--- config.mk ---
export PLATFORM = ihp-sg13g2
export DESIGN_NAME = s3g_rx_dbuf
export DESIGN_NICKNAME = d
export VERILOG_FILES = /design/src/rtl/s3g_pkg.sv /design/src/rtl/s3g_crc8.sv /design/src/rtl/s3g_rx_dbuf.sv
export SDC_FILE = /design/constraint.sdc
export NUM_CORES = 1
export LEC_CHECK = 0
export BUFFER_PORTS_ARGS = -buffer_cell sg13g2_buf_1
export CAP_MARGIN = 15
export CORE_UTILIZATION = 30
export DETAILED_ROUTE_END_ITERATION = 8
export GPL_ROUTABILITY_DRIVEN = 0
export GPL_TIMING_DRIVEN = 0
export HOLD_SLACK_MARGIN = 0.05
export SETUP_SLACK_MARGIN = 0.3
export SYNTH_ARGS = -nofsm -noshare
export SYNTH_HDL_FRONTEND = slang
export SYNTH_SLANG_ARGS = --single-unit
--- constraint.sdc ---
create_clock -name clk -period 4.15 [get_ports clk]
set_clock_uncertainty 0.1 [all_clocks]
set_input_delay 0.415 -clock clk [delete_from_list [all_inputs] [get_ports clk]]
set_output_delay 0.415 -clock clk [all_outputs]
set_load 0.005 [all_outputs]
--- src/rtl/s3g_pkg.sv ---
// Shared S3G definitions: start marker, receiver error codes, receiver states
// and the byte-wise Maxim CRC-8 step used by both rx and tx.
package s3g_pkg;

  localparam logic [7:0] START_BYTE_DEFAULT = 8'hD5;
  localparam logic [7:0] CRC8_POLY_REFL     = 8'h8C;

  localparam logic [1:0] ERR_CRC     = 2'd0;
  localparam logic [1:0] ERR_LEN     = 2'd1;
  localparam logic [1:0] ERR_TIMEOUT = 2'd2;
  localparam logic [1:0] ERR_OVERRUN = 2'd3;

  typedef enum logic [2:0] {
    ST_IDLE,
    ST_LEN,
    ST_PAYLOAD,
    ST_CRC,
    ST_SKIP
  } rx_state_t;

  // Reflected CRC-8 (x^8+x^5+x^4+1), LSB first, one full byte per call.
  function automatic logic [7:0] crc8_byte(input logic [7:0] crc, input logic [7:0] data);
    logic [7:0] c;
    c = crc ^ data;
    for (int i = 0; i < 8; i++) begin
      c = c[0] ? ((c >> 1) ^ CRC8_POLY_REFL) : (c >> 1);
    end
    return c;
  endfunction

endpackage

--- src/rtl/s3g_crc8.sv ---
// Running Maxim CRC-8 register; clear has priority over update.
module s3g_crc8
  import s3g_pkg::*;
(
  input  logic       clk,
  input  logic       rst_n,
  input  logic       clear,
  input  logic       update,
  input  logic [7:0] data,
  output logic [7:0] crc
);

  logic [7:0] crc_reg;

  always_ff @(posedge clk or negedge rst_n) begin
    if (!rst_n) begin
      crc_reg <= 8'h00;
    end else if (clear) begin
      crc_reg <= 8'h00;
    end else if (update) begin
      crc_reg <= crc8_byte(crc_reg, data);
    end
  end

  assign crc = crc_reg;

endmodule

--- src/rtl/s3g_rx_dbuf.sv ---
// Double-buffered S3G packet receiver: frames start/len/payload/CRC-8 packets
// into two ping-pong payload buffers and flags errors as one-cycle coded pulses.
module s3g_rx_dbuf
  import s3g_pkg::*;
#(
  parameter int         MAX_PAYLOAD    = 32,
  parameter int         TIMEOUT_CYCLES = 50000,
  parameter logic [7:0] START_BYTE     = START_BYTE_DEFAULT,
  parameter int         AW             = (MAX_PAYLOAD > 1) ? $clog2(MAX_PAYLOAD) : 1
) (
  input  logic          clk,
  input  logic          rst_n,
  input  logic [7:0]    in_data,
  input  logic          in_valid,
  output logic          pkt_valid,
  input  logic          pkt_ready,
  output logic [7:0]    pkt_len,
  input  logic [AW-1:0] rd_addr,
  output logic [7:0]    rd_data,
  output logic          err_valid,
  output logic [1:0]    err_code,
  output logic          busy
);

  localparam int TMO_W = $clog2(TIMEOUT_CYCLES + 1);

  rx_state_t        state_reg, state_next;
  logic [7:0]       len_reg, len_next;
  logic [7:0]       idx_reg, idx_next;
  logic             skip_hdr_reg, skip_hdr_next;
  logic             wr_bank_reg, wr_bank_next;
  logic             front_reg, front_next;
  logic [1:0]       full_reg, full_next;
  logic [1:0][7:0]  blen_reg, blen_next;
  logic [TMO_W-1:0] tmo_reg, tmo_next;
  logic             err_valid_reg, err_valid_next;
  logic [1:0]       err_code_reg, err_code_next;

  logic       wr_en, crc_clear, crc_update, retire, len_ok;
  logic [7:0] crc_val;
  logic [7:0] bank_rd [2];

  s3g_crc8 u_crc (
    .clk    (clk),
    .rst_n  (rst_n),
    .clear  (crc_clear),
    .update (crc_update),
    .data   (in_data),
    .crc    (crc_val)
  );

  // Payload storage is never reset; only the full flags say what is valid.
  genvar gi;
  generate
    for (gi = 0; gi < 2; gi++) begin : g_bank
      logic [7:0] mem [MAX_PAYLOAD];
      always_ff @(posedge clk) begin
        if (wr_en && (wr_bank_reg == 1'(gi))) begin
          mem[idx_reg[AW-1:0]] <= in_data;
        end
      end
      assign bank_rd[gi] = mem[rd_addr];
    end
  endgenerate

  assign retire = full_reg[front_reg] && pkt_ready;
  assign len_ok = (in_data != 8'd0) && (in_data <= 8'(MAX_PAYLOAD));

  always_comb begin
    state_next     = state_reg;
    len_next       = len_reg;
    idx_next       = idx_reg;
    skip_hdr_next  = skip_hdr_reg;
    wr_bank_next   = wr_bank_reg;
    front_next     = front_reg;
    full_next      = full_reg;
    blen_next      = blen_reg;
    err_valid_next = 1'b0;
    err_code_next  = err_code_reg;
    wr_en          = 1'b0;
    crc_clear      = 1'b0;
    crc_update     = 1'b0;
    tmo_next       = (state_reg == ST_IDLE || in_valid) ? '0 : tmo_reg + 1'b1;

    if (retire) begin
      full_next[front_reg] = 1'b0;
      front_next           = ~front_reg;
    end

    if (in_valid) begin
      case (state_reg)
        ST_IDLE: begin
          if (in_data == START_BYTE) begin
            // Registered full flags: a buffer retired this cycle is not yet free.
            if (!(full_reg[0] && full_reg[1])) begin
              wr_bank_next = full_reg[front_reg] ? ~front_reg : front_reg;
              crc_clear    = 1'b1;
              state_next   = ST_LEN;
            end else begin
              skip_hdr_next = 1'b1;
              state_next    = ST_SKIP;
            end
          end
        end
        ST_LEN: begin
          if (!len_ok) begin
            err_valid_next = 1'b1;
            err_code_next  = ERR_LEN;
            state_next     = ST_IDLE;
          end else begin
            len_next   = in_data;
            idx_next   = 8'd0;
            state_next = ST_PAYLOAD;
          end
        end
        ST_PAYLOAD: begin
          wr_en      = 1'b1;
          crc_update = 1'b1;
          if (idx_reg == len_reg - 8'd1) begin
            state_next = ST_CRC;
          end else begin
            idx_next = idx_reg + 8'd1;
          end
        end
        ST_CRC: begin
          if (in_data == crc_val) begin
            full_next[wr_bank_reg] = 1'b1;
            blen_next[wr_bank_reg] = len_reg;
          end else begin
            err_valid_next = 1'b1;
            err_code_next  = ERR_CRC;
          end
          state_next = ST_IDLE;
        end
        ST_SKIP: begin
          // After the length byte, idx counts payload plus the trailing CRC byte.
          if (skip_hdr_reg) begin
            skip_hdr_next = 1'b0;
            if (!len_ok) begin
              err_valid_next = 1'b1;
              err_code_next  = ERR_OVERRUN;
              state_next     = ST_IDLE;
            end else begin
              len_next = in_data;
              idx_next = 8'd0;
            end
          end else if (idx_reg == len_reg) begin
            err_valid_next = 1'b1;
            err_code_next  = ERR_OVERRUN;
            state_next     = ST_IDLE;
          end else begin
            idx_next = idx_reg + 8'd1;
          end
        end
        default: state_next = ST_IDLE;
      endcase
    end else if (state_reg != ST_IDLE && tmo_reg == TMO_W'(TIMEOUT_CYCLES - 1)) begin
      err_valid_next = 1'b1;
      err_code_next  = ERR_TIMEOUT;
      state_next     = ST_IDLE;
    end
  end

  always_ff @(posedge clk or negedge rst_n) begin
    if (!rst_n) begin
      state_reg     <= ST_IDLE;
      len_reg       <= 8'd0;
      idx_reg       <= 8'd0;
      skip_hdr_reg  <= 1'b0;
      wr_bank_reg   <= 1'b0;
      front_reg     <= 1'b0;
      full_reg      <= 2'b00;
      blen_reg      <= '0;
      tmo_reg       <= '0;
      err_valid_reg <= 1'b0;
      err_code_reg  <= ERR_CRC;
    end else begin
      state_reg     <= state_next;
      len_reg       <= len_next;
      idx_reg       <= idx_next;
      skip_hdr_reg  <= skip_hdr_next;
      wr_bank_reg   <= wr_bank_next;
      front_reg     <= front_next;
      full_reg      <= full_next;
      blen_reg      <= blen_next;
      tmo_reg       <= tmo_next;
      err_valid_reg <= err_valid_next;
      err_code_reg  <= err_code_next;
    end
  end

  assign pkt_valid = full_reg[front_reg];
  assign pkt_len   = pkt_valid ? blen_reg[front_reg] : 8'd0;
  assign rd_data   = bank_rd[front_reg];
  assign err_valid = err_valid_reg;
  assign err_code  = err_code_reg;
  assign busy      = (state_reg != ST_IDLE);

endmodule

==> flow_metrics.env, run 1 <==
export IMPL_status="finished with violations"
export IMPL_failed_checks="fanout limit"
export IMPL_path_class="in -> out"
export IMPL_cpPeakStageDelay_ns=0.40
export IMPL_avgSynthCellArea_um2=24.7
export IMPL_cts_clk_slew_worst_paths_ns=0.02
export IMPL_powerDensity_nw_per_um2=272
export IMPL_hold_viol_final=0
export IMPL_cp_arrival_ns=3.30
export IMPL_taps=0
export IMPL_ios=38
export IMPL_initial_utilization=0.303
export IMPL_firstDrtPassIters=6
export IMPL_cts_tree="built"
export IMPL_netlist_area_um2=50800
export IMPL_fp_dieW_um=447
export IMPL_intPower_uw=13300
export IMPL_crit_top_cell="buf_1"
export IMPL_yosys_warnings=1
export IMPL_vias=18123
export IMPL_drt_iter0_drc=1178
export IMPL_grt_overflow=0
export IMPL_rsz0062_at_grt="yes"
export IMPL_finalCritPeriodShare=0.920
export IMPL_yosysUniqueCellTypes=38
export IMPL_dp_final_hpwl_um=92800
export IMPL_antenna_found_initial=1
export IMPL_path_buf_inv=8
export IMPL_synth_seq_area_share=0.558
export IMPL_largest_reg_flops=512
export IMPL_crit_path_end_kind="output pin"
export IMPL_synth_comb_area_leader="multiplexers"
export IMPL_period_needed_ns=3.82
export IMPL_drcViolationCount=0
export IMPL_rows=108
export IMPL_drive_gt1_frac=0.0921
export IMPL_instances_no_fill=2846
export IMPL_cts_sinks=579
export IMPL_synth_simple_area_share=0.0609
export IMPL_tightest_slew_ns=0.619
export IMPL_synth_main_ff_cell="dfrbpq_1"
export IMPL_cts_setup_buffers=0
export IMPL_grt_util_all_layers=0.0779
export IMPL_fin_util=0.359
export IMPL_synth_compound_area_share=0.0316
export IMPL_crit_family="buffers and inverters"
export IMPL_wire_per_inst_um=42.7
export IMPL_total_power_uw=16400
export IMPL_ys_ff_latch=579
export IMPL_cts_root_buf="buf_16"
export IMPL_p_seq_frac=0.553
export IMPL_synthMuxAreaShare=0.285
export IMPL_netSwitchingFraction=0.187
export IMPL_max_freq_mhz=262
export IMPL_grt_max_degree=17
export IMPL_nets=2857
export IMPL_grt_pass1_wl_um=168000
export IMPL_peakVddDrop_mv=13.2
export IMPL_via_per_inst=6.37
export IMPL_start_kind="input port"
export IMPL_syn_inst=2056
export IMPL_slew_headroom=0.753
export IMPL_coreArea_um2=168000
export IMPL_finalSetupViolCount=0
export IMPL_power_frac_comb=0.131
export IMPL_dieArea_um2=200000
export IMPL_drv_fanout=1
export IMPL_drt_total_wl_um=122000
export IMPL_cts_buffers_inserted=90
export IMPL_postRouteAntennaNets=0
export IMPL_clk_path_buf_depth=3
export IMPL_cts_hold_buf=0
export IMPL_syn_to_final_growth_pct=18.7
export IMPL_pwr_share_clk=0.316
export IMPL_clk_latency_ns=0.35
export IMPL_min_path_type="reg -> reg"
export IMPL_fin_hold_ws_ns=0.184
export IMPL_finalMaxSlewViolations=0
export IMPL_cts_max_level=4
export IMPL_synth_xor_area_frac=0.0134
export IMPL_fp_dieH_um=447
export IMPL_n_antenna_cell=0
export IMPL_path_cells="buf_1 -> buf_2 -> buf_1 -> buf_2 -> buf_1 -> buf_2 -> buf_1 -> mux4_1 -> nand3_1 -> nand3_1 -> buf_1"
export IMPL_drv_cap=0
export IMPL_crit_required_ns=3.63
export IMPL_power_leakage_uw=7.13
export IMPL_critPathSlowestCell="buf_1"
export IMPL_cp_max_fo=8
export IMPL_dpl_cell_count=2748
export IMPL_port_buffers=23
export IMPL_grt_pass1_vias=18852
export IMPL_p_switching_uw=3080
per-stage QoR:
| stage | worst slack, ns | TNS [ns] | instance area, µm² |
|---|---|---|---|
| 6_report | 0.332 | 0 | 60300 |
| 5_1_grt | 0.288 | 0 | 60300 |
| 4_1_cts | 0.346 | 0 | 60300 |
| 3_5_place_dp | -0.312 | -1.47 | 55900 |
| 3_3_place_gp | 1.11 | 0 | 54700 |
| 2_1_floorplan | 2.05 | 0 | 54600 |
power groups by stage:
stage | sequential [µW] | combinational, µW | clock (µW)
4_1_cts | 9080 | 2130 | 5190
5_1_grt | 9130 | 2320 | 5410
2_1_floorplan | 9040 | 1620 | 0
6_report | 9080 | 2160 | 5190
3_5_place_dp | 9140 | 2110 | 0
3_3_place_gp | 9120 | 2020 | 0
layout make-up:
type	instances	area (µm²)
tie	512	3720
fill	10128	108000
sequential	579	28400
multi-input combinational	1211	19900
timing repair buffer	181	1340
clock buffer	98	4450
inverter	21	118
buffer	244	2470
cell families (layout without fill, tap and decap cells):
kind of cell / count (synthesis) / after routing
other cells: 1 / 512
mux: 635 / 635
buf+inv: 265 / 544
compound gates: 166 / 166
flops: 579 / 579
xor+xnor: 47 / 47
simple gates: 363 / 363
final timing paths:
check / start / end / depth (start not counted) / slack [ns]
worst max-delay path: rd_addr[1] / rd_data[6] / 11 / 0.33
worst min-delay path: g_bank[0].mem[2][2] / g_bank[0].mem[2][2] / 2 / 0.18
worst max register to register: idx_reg[3] / g_bank[0].mem[14][0] / 9 / 2.10
worst min register to register: g_bank[0].mem[2][2] / g_bank[0].mem[2][2] / 2 / 0.18
max in group asynchronous: rst_n / state_reg[2] / 5 / 2.91
min in group asynchronous: rst_n / idx_reg[6] / 2 / 0.32
metal layers:
metal / part of all wire / global-route usage / routed length, µm / vias to the layer above
Metal5: 0.0040 / 0.000691 / 484 / -
Metal4: 0.026 / 0.00191 / 3210 / 20
Metal3: 0.49 / 0.138 / 59000 / 395
Metal2: 0.48 / 0.173 / 58800 / 8689
Metal1: - / - / - / 9019
cells in the final DEF (no fill, tap or decap), drive strengths merged, types with 17 or more instances in the layout:
master / synthesis / routed
and2: 23 / 23
dfrbpq: 579 / 579
buf: 244 / 523
nand3: 19 / 19
o21ai: 100 / 100
nand2: 121 / 121
mux2: 486 / 486
tiehi: 1 / 512
nand2b: 36 / 36
xor2: 20 / 20
nor2b: 27 / 27
mux4: 149 / 149
a21oi: 37 / 37
nor2: 73 / 73
nor3: 17 / 17
inv: 21 / 21
xnor2: 27 / 27
Yosys cell counts, types with 20 or more instances:
cell | count | area, µm²
o21ai_1 | 100 | 907
xor2_1 | 20 | 290
a21oi_1 | 35 | 318
nor2_1 | 73 | 530
mux2_1 | 486 | 8820
nand2_1 | 120 | 871
xnor2_1 | 27 | 392
buf_1 | 98 | 711
mux4_1 | 149 | 5680
buf_2 | 98 | 889
nand2b_1 | 36 | 327
dfrbpq_1 | 579 | 28400
and2_1 | 23 | 209
nor2b_1 | 26 | 236
buf_4 | 36 | 523
worst min-delay path: cells and delay by family (launching register included):
| kind | cells | cell delay [ns] |
|---|---|---|
| AND/OR/NAND/NOR | 1 | 0.03 |
| flip-flops | 1 | 0.17 |
| AO/OA/AOI/OAI | 1 | 0.04 |
timing repair:
item | CTS | global route
hold endpoints to repair | 0 | 0
endpoints found under the setup margin | 7 | 4
resized for setup | 8 | 2
Power figures use the tool's default switching activity.
==> run 2: changes to the inputs <==
--- a/config.mk
+++ b/config.mk
@@ -12,6 +12,7 @@
 export GPL_ROUTABILITY_DRIVEN = 0
 export GPL_TIMING_DRIVEN = 0
 export HOLD_SLACK_MARGIN = 0.05
+export REMOVE_ABC_BUFFERS = 1
 export SETUP_SLACK_MARGIN = 0.3
 export SYNTH_ARGS = -nofsm -noshare
 export SYNTH_HDL_FRONTEND = slang
==> run 2 against run 1 <==
  * The flow still finishes with violations (fanout limit)
  * Power decreased by 1.8%
  * Global-route usage down 1.4 points
  * Via count decreased by 8.3%
  * Clock power about the same
  * Combinational power shrank 15%
  * Worst hold slack lost 0.0023 ns
  * Count of clock-buffer cells in the layout unchanged
  * Flip-flop and latch count is the same
  * Maximum frequency grew 5.1%
  * Sequential share of layout area grew 1.5 points
  * Routed wire length decreased by 19%
==> flow_metrics.env, run 2 (synthesis gave the netlist of run 1 again) <==
export IMPL_finalMaxSlewViolations=0
export IMPL_regArea_um2=28400
export IMPL_status="finished with violations"
export IMPL_hold_path_startpoint="g_bank[0].mem[20][5]"
export IMPL_dieArea_um2=200000
export IMPL_drcViolationCount=0
export IMPL_peakVddDrop_mv=3.67
export IMPL_multi_input_area_um2=19900
export IMPL_n_antenna_cell=0
export IMPL_mostFrequentLayoutCells="579 x dfrbpq_1, 512 x tiehi, 486 x mux2_1"
export IMPL_powerDensity_nw_per_um2=276
export IMPL_final_common_cell="dfrbpq_1"
export IMPL_postRouteAntennaNets=0
export IMPL_drive_gt1_frac=0.0402
export IMPL_grt_pass1_vias=18226
export IMPL_clk_latency_ns=0.34
export IMPL_start_kind="input port"
export IMPL_final_area_um2=58400
export IMPL_r2r_start="state_reg[1]"
export IMPL_cts_root_buf="buf_16"
export IMPL_port_buffers=37
export IMPL_cts_resized=0
export IMPL_rsz0062_at_grt="no"
export IMPL_tightest_slew_ns=1.64
export IMPL_cts_hold_buf=0
export IMPL_cts_max_level=4
export IMPL_rows=108
export IMPL_coreArea_um2=168000
export IMPL_grt_util_all_layers=0.0637
export IMPL_initial_utilization=0.303
export IMPL_cts_clk_slew_worst_paths_ns=0.02
export IMPL_wl_metal3_um=49300
export IMPL_dp_final_hpwl_um=74600
export IMPL_crit_path_end_kind="output pin"
export IMPL_drv_cap=0
export IMPL_drt_total_wl_um=99100
export IMPL_grt_pass1_wl_um=145000
export IMPL_max_freq_mhz=275
export IMPL_drt_iter0_drc=695
export IMPL_grt_max_degree=17
export IMPL_firstDrtPassIters=4
export IMPL_crit_required_ns=3.63
export IMPL_ios=38
export IMPL_wl_metal2_um=48500
export IMPL_largest_reg_flops=512
export IMPL_crit_path_start="rd_addr[2]"
export IMPL_r2r_slack_ns=0.90
export IMPL_min_path_type="reg -> reg"
export IMPL_metal4WireLength_um=1210
export IMPL_place_area_um2=54000
export IMPL_failed_checks="fanout limit"
export IMPL_vias=16612
export IMPL_wire_per_inst_um=36.9
export IMPL_period_needed_ns=3.63
export IMPL_cp_max_fo=8
export IMPL_path_class="in -> out"
export IMPL_nets=2695
export IMPL_cts_setup_buffers=0
export IMPL_fp_dieW_um=447
export IMPL_cts_buffers_inserted=90
export IMPL_hold_viol_final=0
export IMPL_via_per_inst=6.19
export IMPL_syn_to_final_growth_pct=14.9
export IMPL_taps=0
export IMPL_cp_arrival_ns=3.12
export IMPL_cts_sinks=579
export IMPL_power_leakage_uw=7.21
export IMPL_total_power_uw=16100
export IMPL_fin_util=0.348
export IMPL_cts_tree="built"
export IMPL_num_fill_cells=10237
export IMPL_fp_dieH_um=447
export IMPL_drv_fanout=1
export IMPL_grt_overflow=0
export IMPL_finalCritPeriodShare=0.875
export IMPL_finalSetupViolCount=0
export IMPL_antenna_found_initial=1
export IMPL_clk_path_buf_depth=3
export IMPL_fin_hold_ws_ns=0.182
export IMPL_slew_headroom=0.345
-- run 2: cell types whose count changed in the layout (fill, tap and decap cells not counted) --
cell,delta
buf_2,-105
buf_1,-8
buf_4,-37
buf_16,-3
buf_8,-9
-- run 2: routing by layer --
metal	GRT usage	share of wire	vias to the layer above
Metal2	0.139	0.49	7777
Metal5	0.000304	0.0012	-
Metal3	0.116	0.50	134
Metal1	-	-	8697
Metal4	0.000808	0.012	4
-- run 2: layout make-up --
cell class                      instances  area share
Sequential cell                       579       0.485
Multi-Input combinational cell       1211       0.340
Clock buffer                           98      0.0761
Tie cell                              512      0.0636
Timing Repair Buffer                  263      0.0327
Inverter                               21     0.00202
-- run 2: worst paths after layout --
kind	endpoint	cells past startpoint
worst max-delay path	rd_data[7]	11
worst min-delay path	g_bank[0].mem[20][5]	2
max in group asynchronous	state_reg[1]	5
worst min register to register	g_bank[0].mem[20][5]	2
worst max register to register	g_bank[1].mem[23][4]	6
min in group asynchronous	idx_reg[3]	2
-- run 2: critical path, stage by stage --
cell	delay, ns
buf_1	0.05
buf_1	0.29
buf_1	0.27
buf_1	0.40
buf_1	0.39
mux4_1	0.32
mux4_1	0.27
nand2b_1	0.11
a221oi_1	0.40
inv_1	0.09
buf_1	0.10
-- run 2: power breakdown --
part / switching [µW] / internal [µW]
logic: 890 / 950
clock network: 1730 / 3430
registers: 330 / 8790
-- run 2: through the flow --
stage,instances,TNS (ns),worst slack [ns]
CTS,2684,0,0.426
detailed placement,2586,0,0.433
global route,2684,0,0.408
finish,2684,0,0.519
global placement,2360,-27.83,-3.87
floorplan,2323,0,2.07
==> run 3: changes to the inputs <==
==> constraint.sdc (replaced) <==
create_clock -name clk -period 3 [get_ports clk]
set_clock_uncertainty 0.1 [all_clocks]
set_input_delay 0.3 -clock clk [delete_from_list [all_inputs] [get_ports clk]]
set_output_delay 0.3 -clock clk [all_outputs]
set_load 0.005 [all_outputs]
==> run 3 against run 2 <==
  * The flow still finishes with violations (fanout limit)
  * Die area unchanged
  * Clock power increased by 38%
  * First-iteration DRC count increased by 1.0%
  * Combinational power increased by 40%
  * Worst hold slack about the same
  * Via count increased by 0.52%
  * Sequential power increased by 38%
  * Power increased by 39%
  * Design area increased by 0.61%
  * Sequential share of layout area decreased by 0.29 points
  * Global-route usage about the same
  * Count of clock-buffer cells in the layout unchanged
  * Critical path type unchanged
  * Critical endpoint unchanged
  * Largest cell class unchanged
==> flow_metrics.env, run 3 (synthesis gave the netlist of run 1 again) <==
export IMPL_cts_root_buf="buf_16"
export IMPL_drcViolationCount=0
export IMPL_powerDensity_nw_per_um2=380
export IMPL_hold_viol_final=0
export IMPL_drv_cap=0
export IMPL_wl_metal2_um=48700
export IMPL_drive_gt1_frac=0.0597
export IMPL_finalCritPeriodShare=0.865
export IMPL_initial_utilization=0.303
export IMPL_fp_dieW_um=447
export IMPL_clk_latency_ns=0.33
export IMPL_pwr_share_clk=0.320
export IMPL_place_area_um2=54000
export IMPL_vias=16698
export IMPL_crit_required_ns=2.60
export IMPL_coreArea_um2=168000
export IMPL_top_layer="Metal5"
export IMPL_netSwitchingFraction=0.184
export IMPL_wl_metal3_um=49400
export IMPL_rows=108
export IMPL_antenna_found_initial=1
export IMPL_critPathSlowestCell="a221oi_1"
export IMPL_taps=0
export IMPL_crit_path_end_kind="output pin"
export IMPL_finalSetupViolCount=0
export IMPL_path_class="in -> out"
export IMPL_clk_path_buf_depth=3
export IMPL_p_switching_uw=4110
export IMPL_max_freq_mhz=385
export IMPL_crit_top_cell="buf_2"
export IMPL_largest_reg_flops=512
export IMPL_ios=38
export IMPL_start_kind="input port"
export IMPL_setup_ws_ns=0.406
export IMPL_peakVddDrop_mv=5.03
export IMPL_drt_iter0_drc=702
export IMPL_postRouteAntennaNets=0
export IMPL_cp_max_fo=8
export IMPL_grt_max_degree=17
export IMPL_dp_final_hpwl_um=74600
export IMPL_grt_overflow=0
export IMPL_cts_sinks=579
export IMPL_finalSetupTns_ns=0
export IMPL_n_antenna_cell=0
export IMPL_final_area_um2=58800
export IMPL_grt_pass1_wl_um=145000
export IMPL_power_frac_comb=0.115
export IMPL_slew_headroom=0.671
export IMPL_power_leakage_uw=7.19
export IMPL_port_buffers=37
export IMPL_cts_tree="built"
export IMPL_wire_per_inst_um=36.9
export IMPL_grt_util_all_layers=0.0638
export IMPL_rsz0062_at_grt="yes"
export IMPL_fp_dieH_um=447
export IMPL_drv_fanout=1
export IMPL_drt_total_wl_um=99400
export IMPL_dieArea_um2=200000
export IMPL_status="finished with violations"
export IMPL_cts_buffers_inserted=90
export IMPL_intPower_uw=18200
export IMPL_p_seq_frac=0.565
export IMPL_firstDrtPassIters=5
export IMPL_period_needed_ns=2.59
export IMPL_via_per_inst=6.20
export IMPL_min_path_type="reg -> reg"
export IMPL_cpPeakStageDelay_ns=0.38
export IMPL_syn_to_final_growth_pct=15.6
export IMPL_tightest_slew_ns=0.825
export IMPL_path_cells="buf_2 -> buf_4 -> buf_2 -> buf_2 -> buf_4 -> mux4_1 -> mux4_1 -> nand2b_1 -> a221oi_1 -> inv_1 -> buf_1"
export IMPL_grt_pass1_vias=18250
export IMPL_finalMaxSlewViolations=0
export IMPL_cts_max_level=4
export IMPL_final_common_cell="dfrbpq_1"
export IMPL_num_fill_cells=10207
export IMPL_failed_checks="fanout limit"
export IMPL_mostFrequentLayoutCells="579 x dfrbpq_1, 512 x tiehi, 486 x mux2_1"
export IMPL_dp_slack_ns=-0.487
export IMPL_metal4WireLength_um=1260
export IMPL_cts_clk_slew_worst_paths_ns=0.02
export IMPL_cp_arrival_ns=2.19
export IMPL_nets=2706
-- run 3: cell types whose count changed in the layout (fill, tap and decap cells not counted), moves of 6 or more --
cell,delta
buf_4,+13
nor4_2,+6
buf_1,-29
nor4_1,-6
nor2_2,+6
buf_2,+24
nor2_1,-6
-- run 3: per-stage QoR --
step           total power (µW)  cells  hold WS (ns)   util
6_report                  22300   2695         0.182  0.350
3_3_place_gp              15300   2360         0.172  0.312
4_1_cts                   22400   2692         0.175  0.349
2_1_floorplan             14300   2323         0.162      -
5_1_grt                   23000   2695         0.188  0.350
3_5_place_dp              15200   2586         0.176  0.321
-- run 3: area by class of cell --
class / count / area, µm² / share of cell area
clock buffers: 98 / 4450 / 0.0756
inverters: 21 / 118 / 0.00201
multi-input cells: 1211 / 20000 / 0.340
flip-flops and latches: 579 / 28400 / 0.482
tie cells: 512 / 3720 / 0.0632
repair buffers: 274 / 2170 / 0.0369
-- run 3: what timing repair did --
item / 4_1_cts / 5_1_grt
setup buffers: 7 / 3
setup endpoints to repair: 249 / 57
hold buffers: 1 / 0
gates cloned: 0 / 0
resized for setup: 43 / 18
pin swaps: 5 / 2
hold endpoints to repair: 1 / 0
-- run 3: per-layer routing --
metal	global-route usage	vias up
Metal1	-	8716
Metal2	0.139	7827
Metal3	0.116	153
Metal4	0.000663	2
Metal5	0.000135	-
-- run 3: power groups by stage --
stage / combinational, µW / sequential, µW / clock [µW]
floorplan: 1760 / 12600 / 0
global placement: 2590 / 12700 / 0
detailed placement: 2510 / 12700 / 0
CTS: 2540 / 12600 / 7190
global route: 2800 / 12700 / 7470
finish: 2570 / 12600 / 7150
-- run 3: worst paths after layout --
| path | start | slack (ns) | depth (start not counted) | to |
|---|---|---|---|---|
| setup / recovery | rd_addr[0] | 0.41 | 11 | rd_data[7] |
| hold / removal | g_bank[0].mem[20][5] | 0.18 | 2 | g_bank[0].mem[20][5] |
| setup reg to reg | state_reg[1] | 0.42 | 7 | g_bank[1].mem[20][5] |
| hold reg to reg | g_bank[0].mem[20][5] | 0.18 | 2 | g_bank[0].mem[20][5] |
| max in group asynchronous | rst_n | 1.90 | 5 | state_reg[1] |
| min in group asynchronous | rst_n | 0.22 | 2 | idx_reg[3] |
-- run 3: worst max-delay path, delay by kind of cell --
kind | cells | cell delay (ns)
compound gates | 1 | 0.38
buf+inv | 7 | 0.92
mux | 2 | 0.49
simple gates | 1 | 0.11
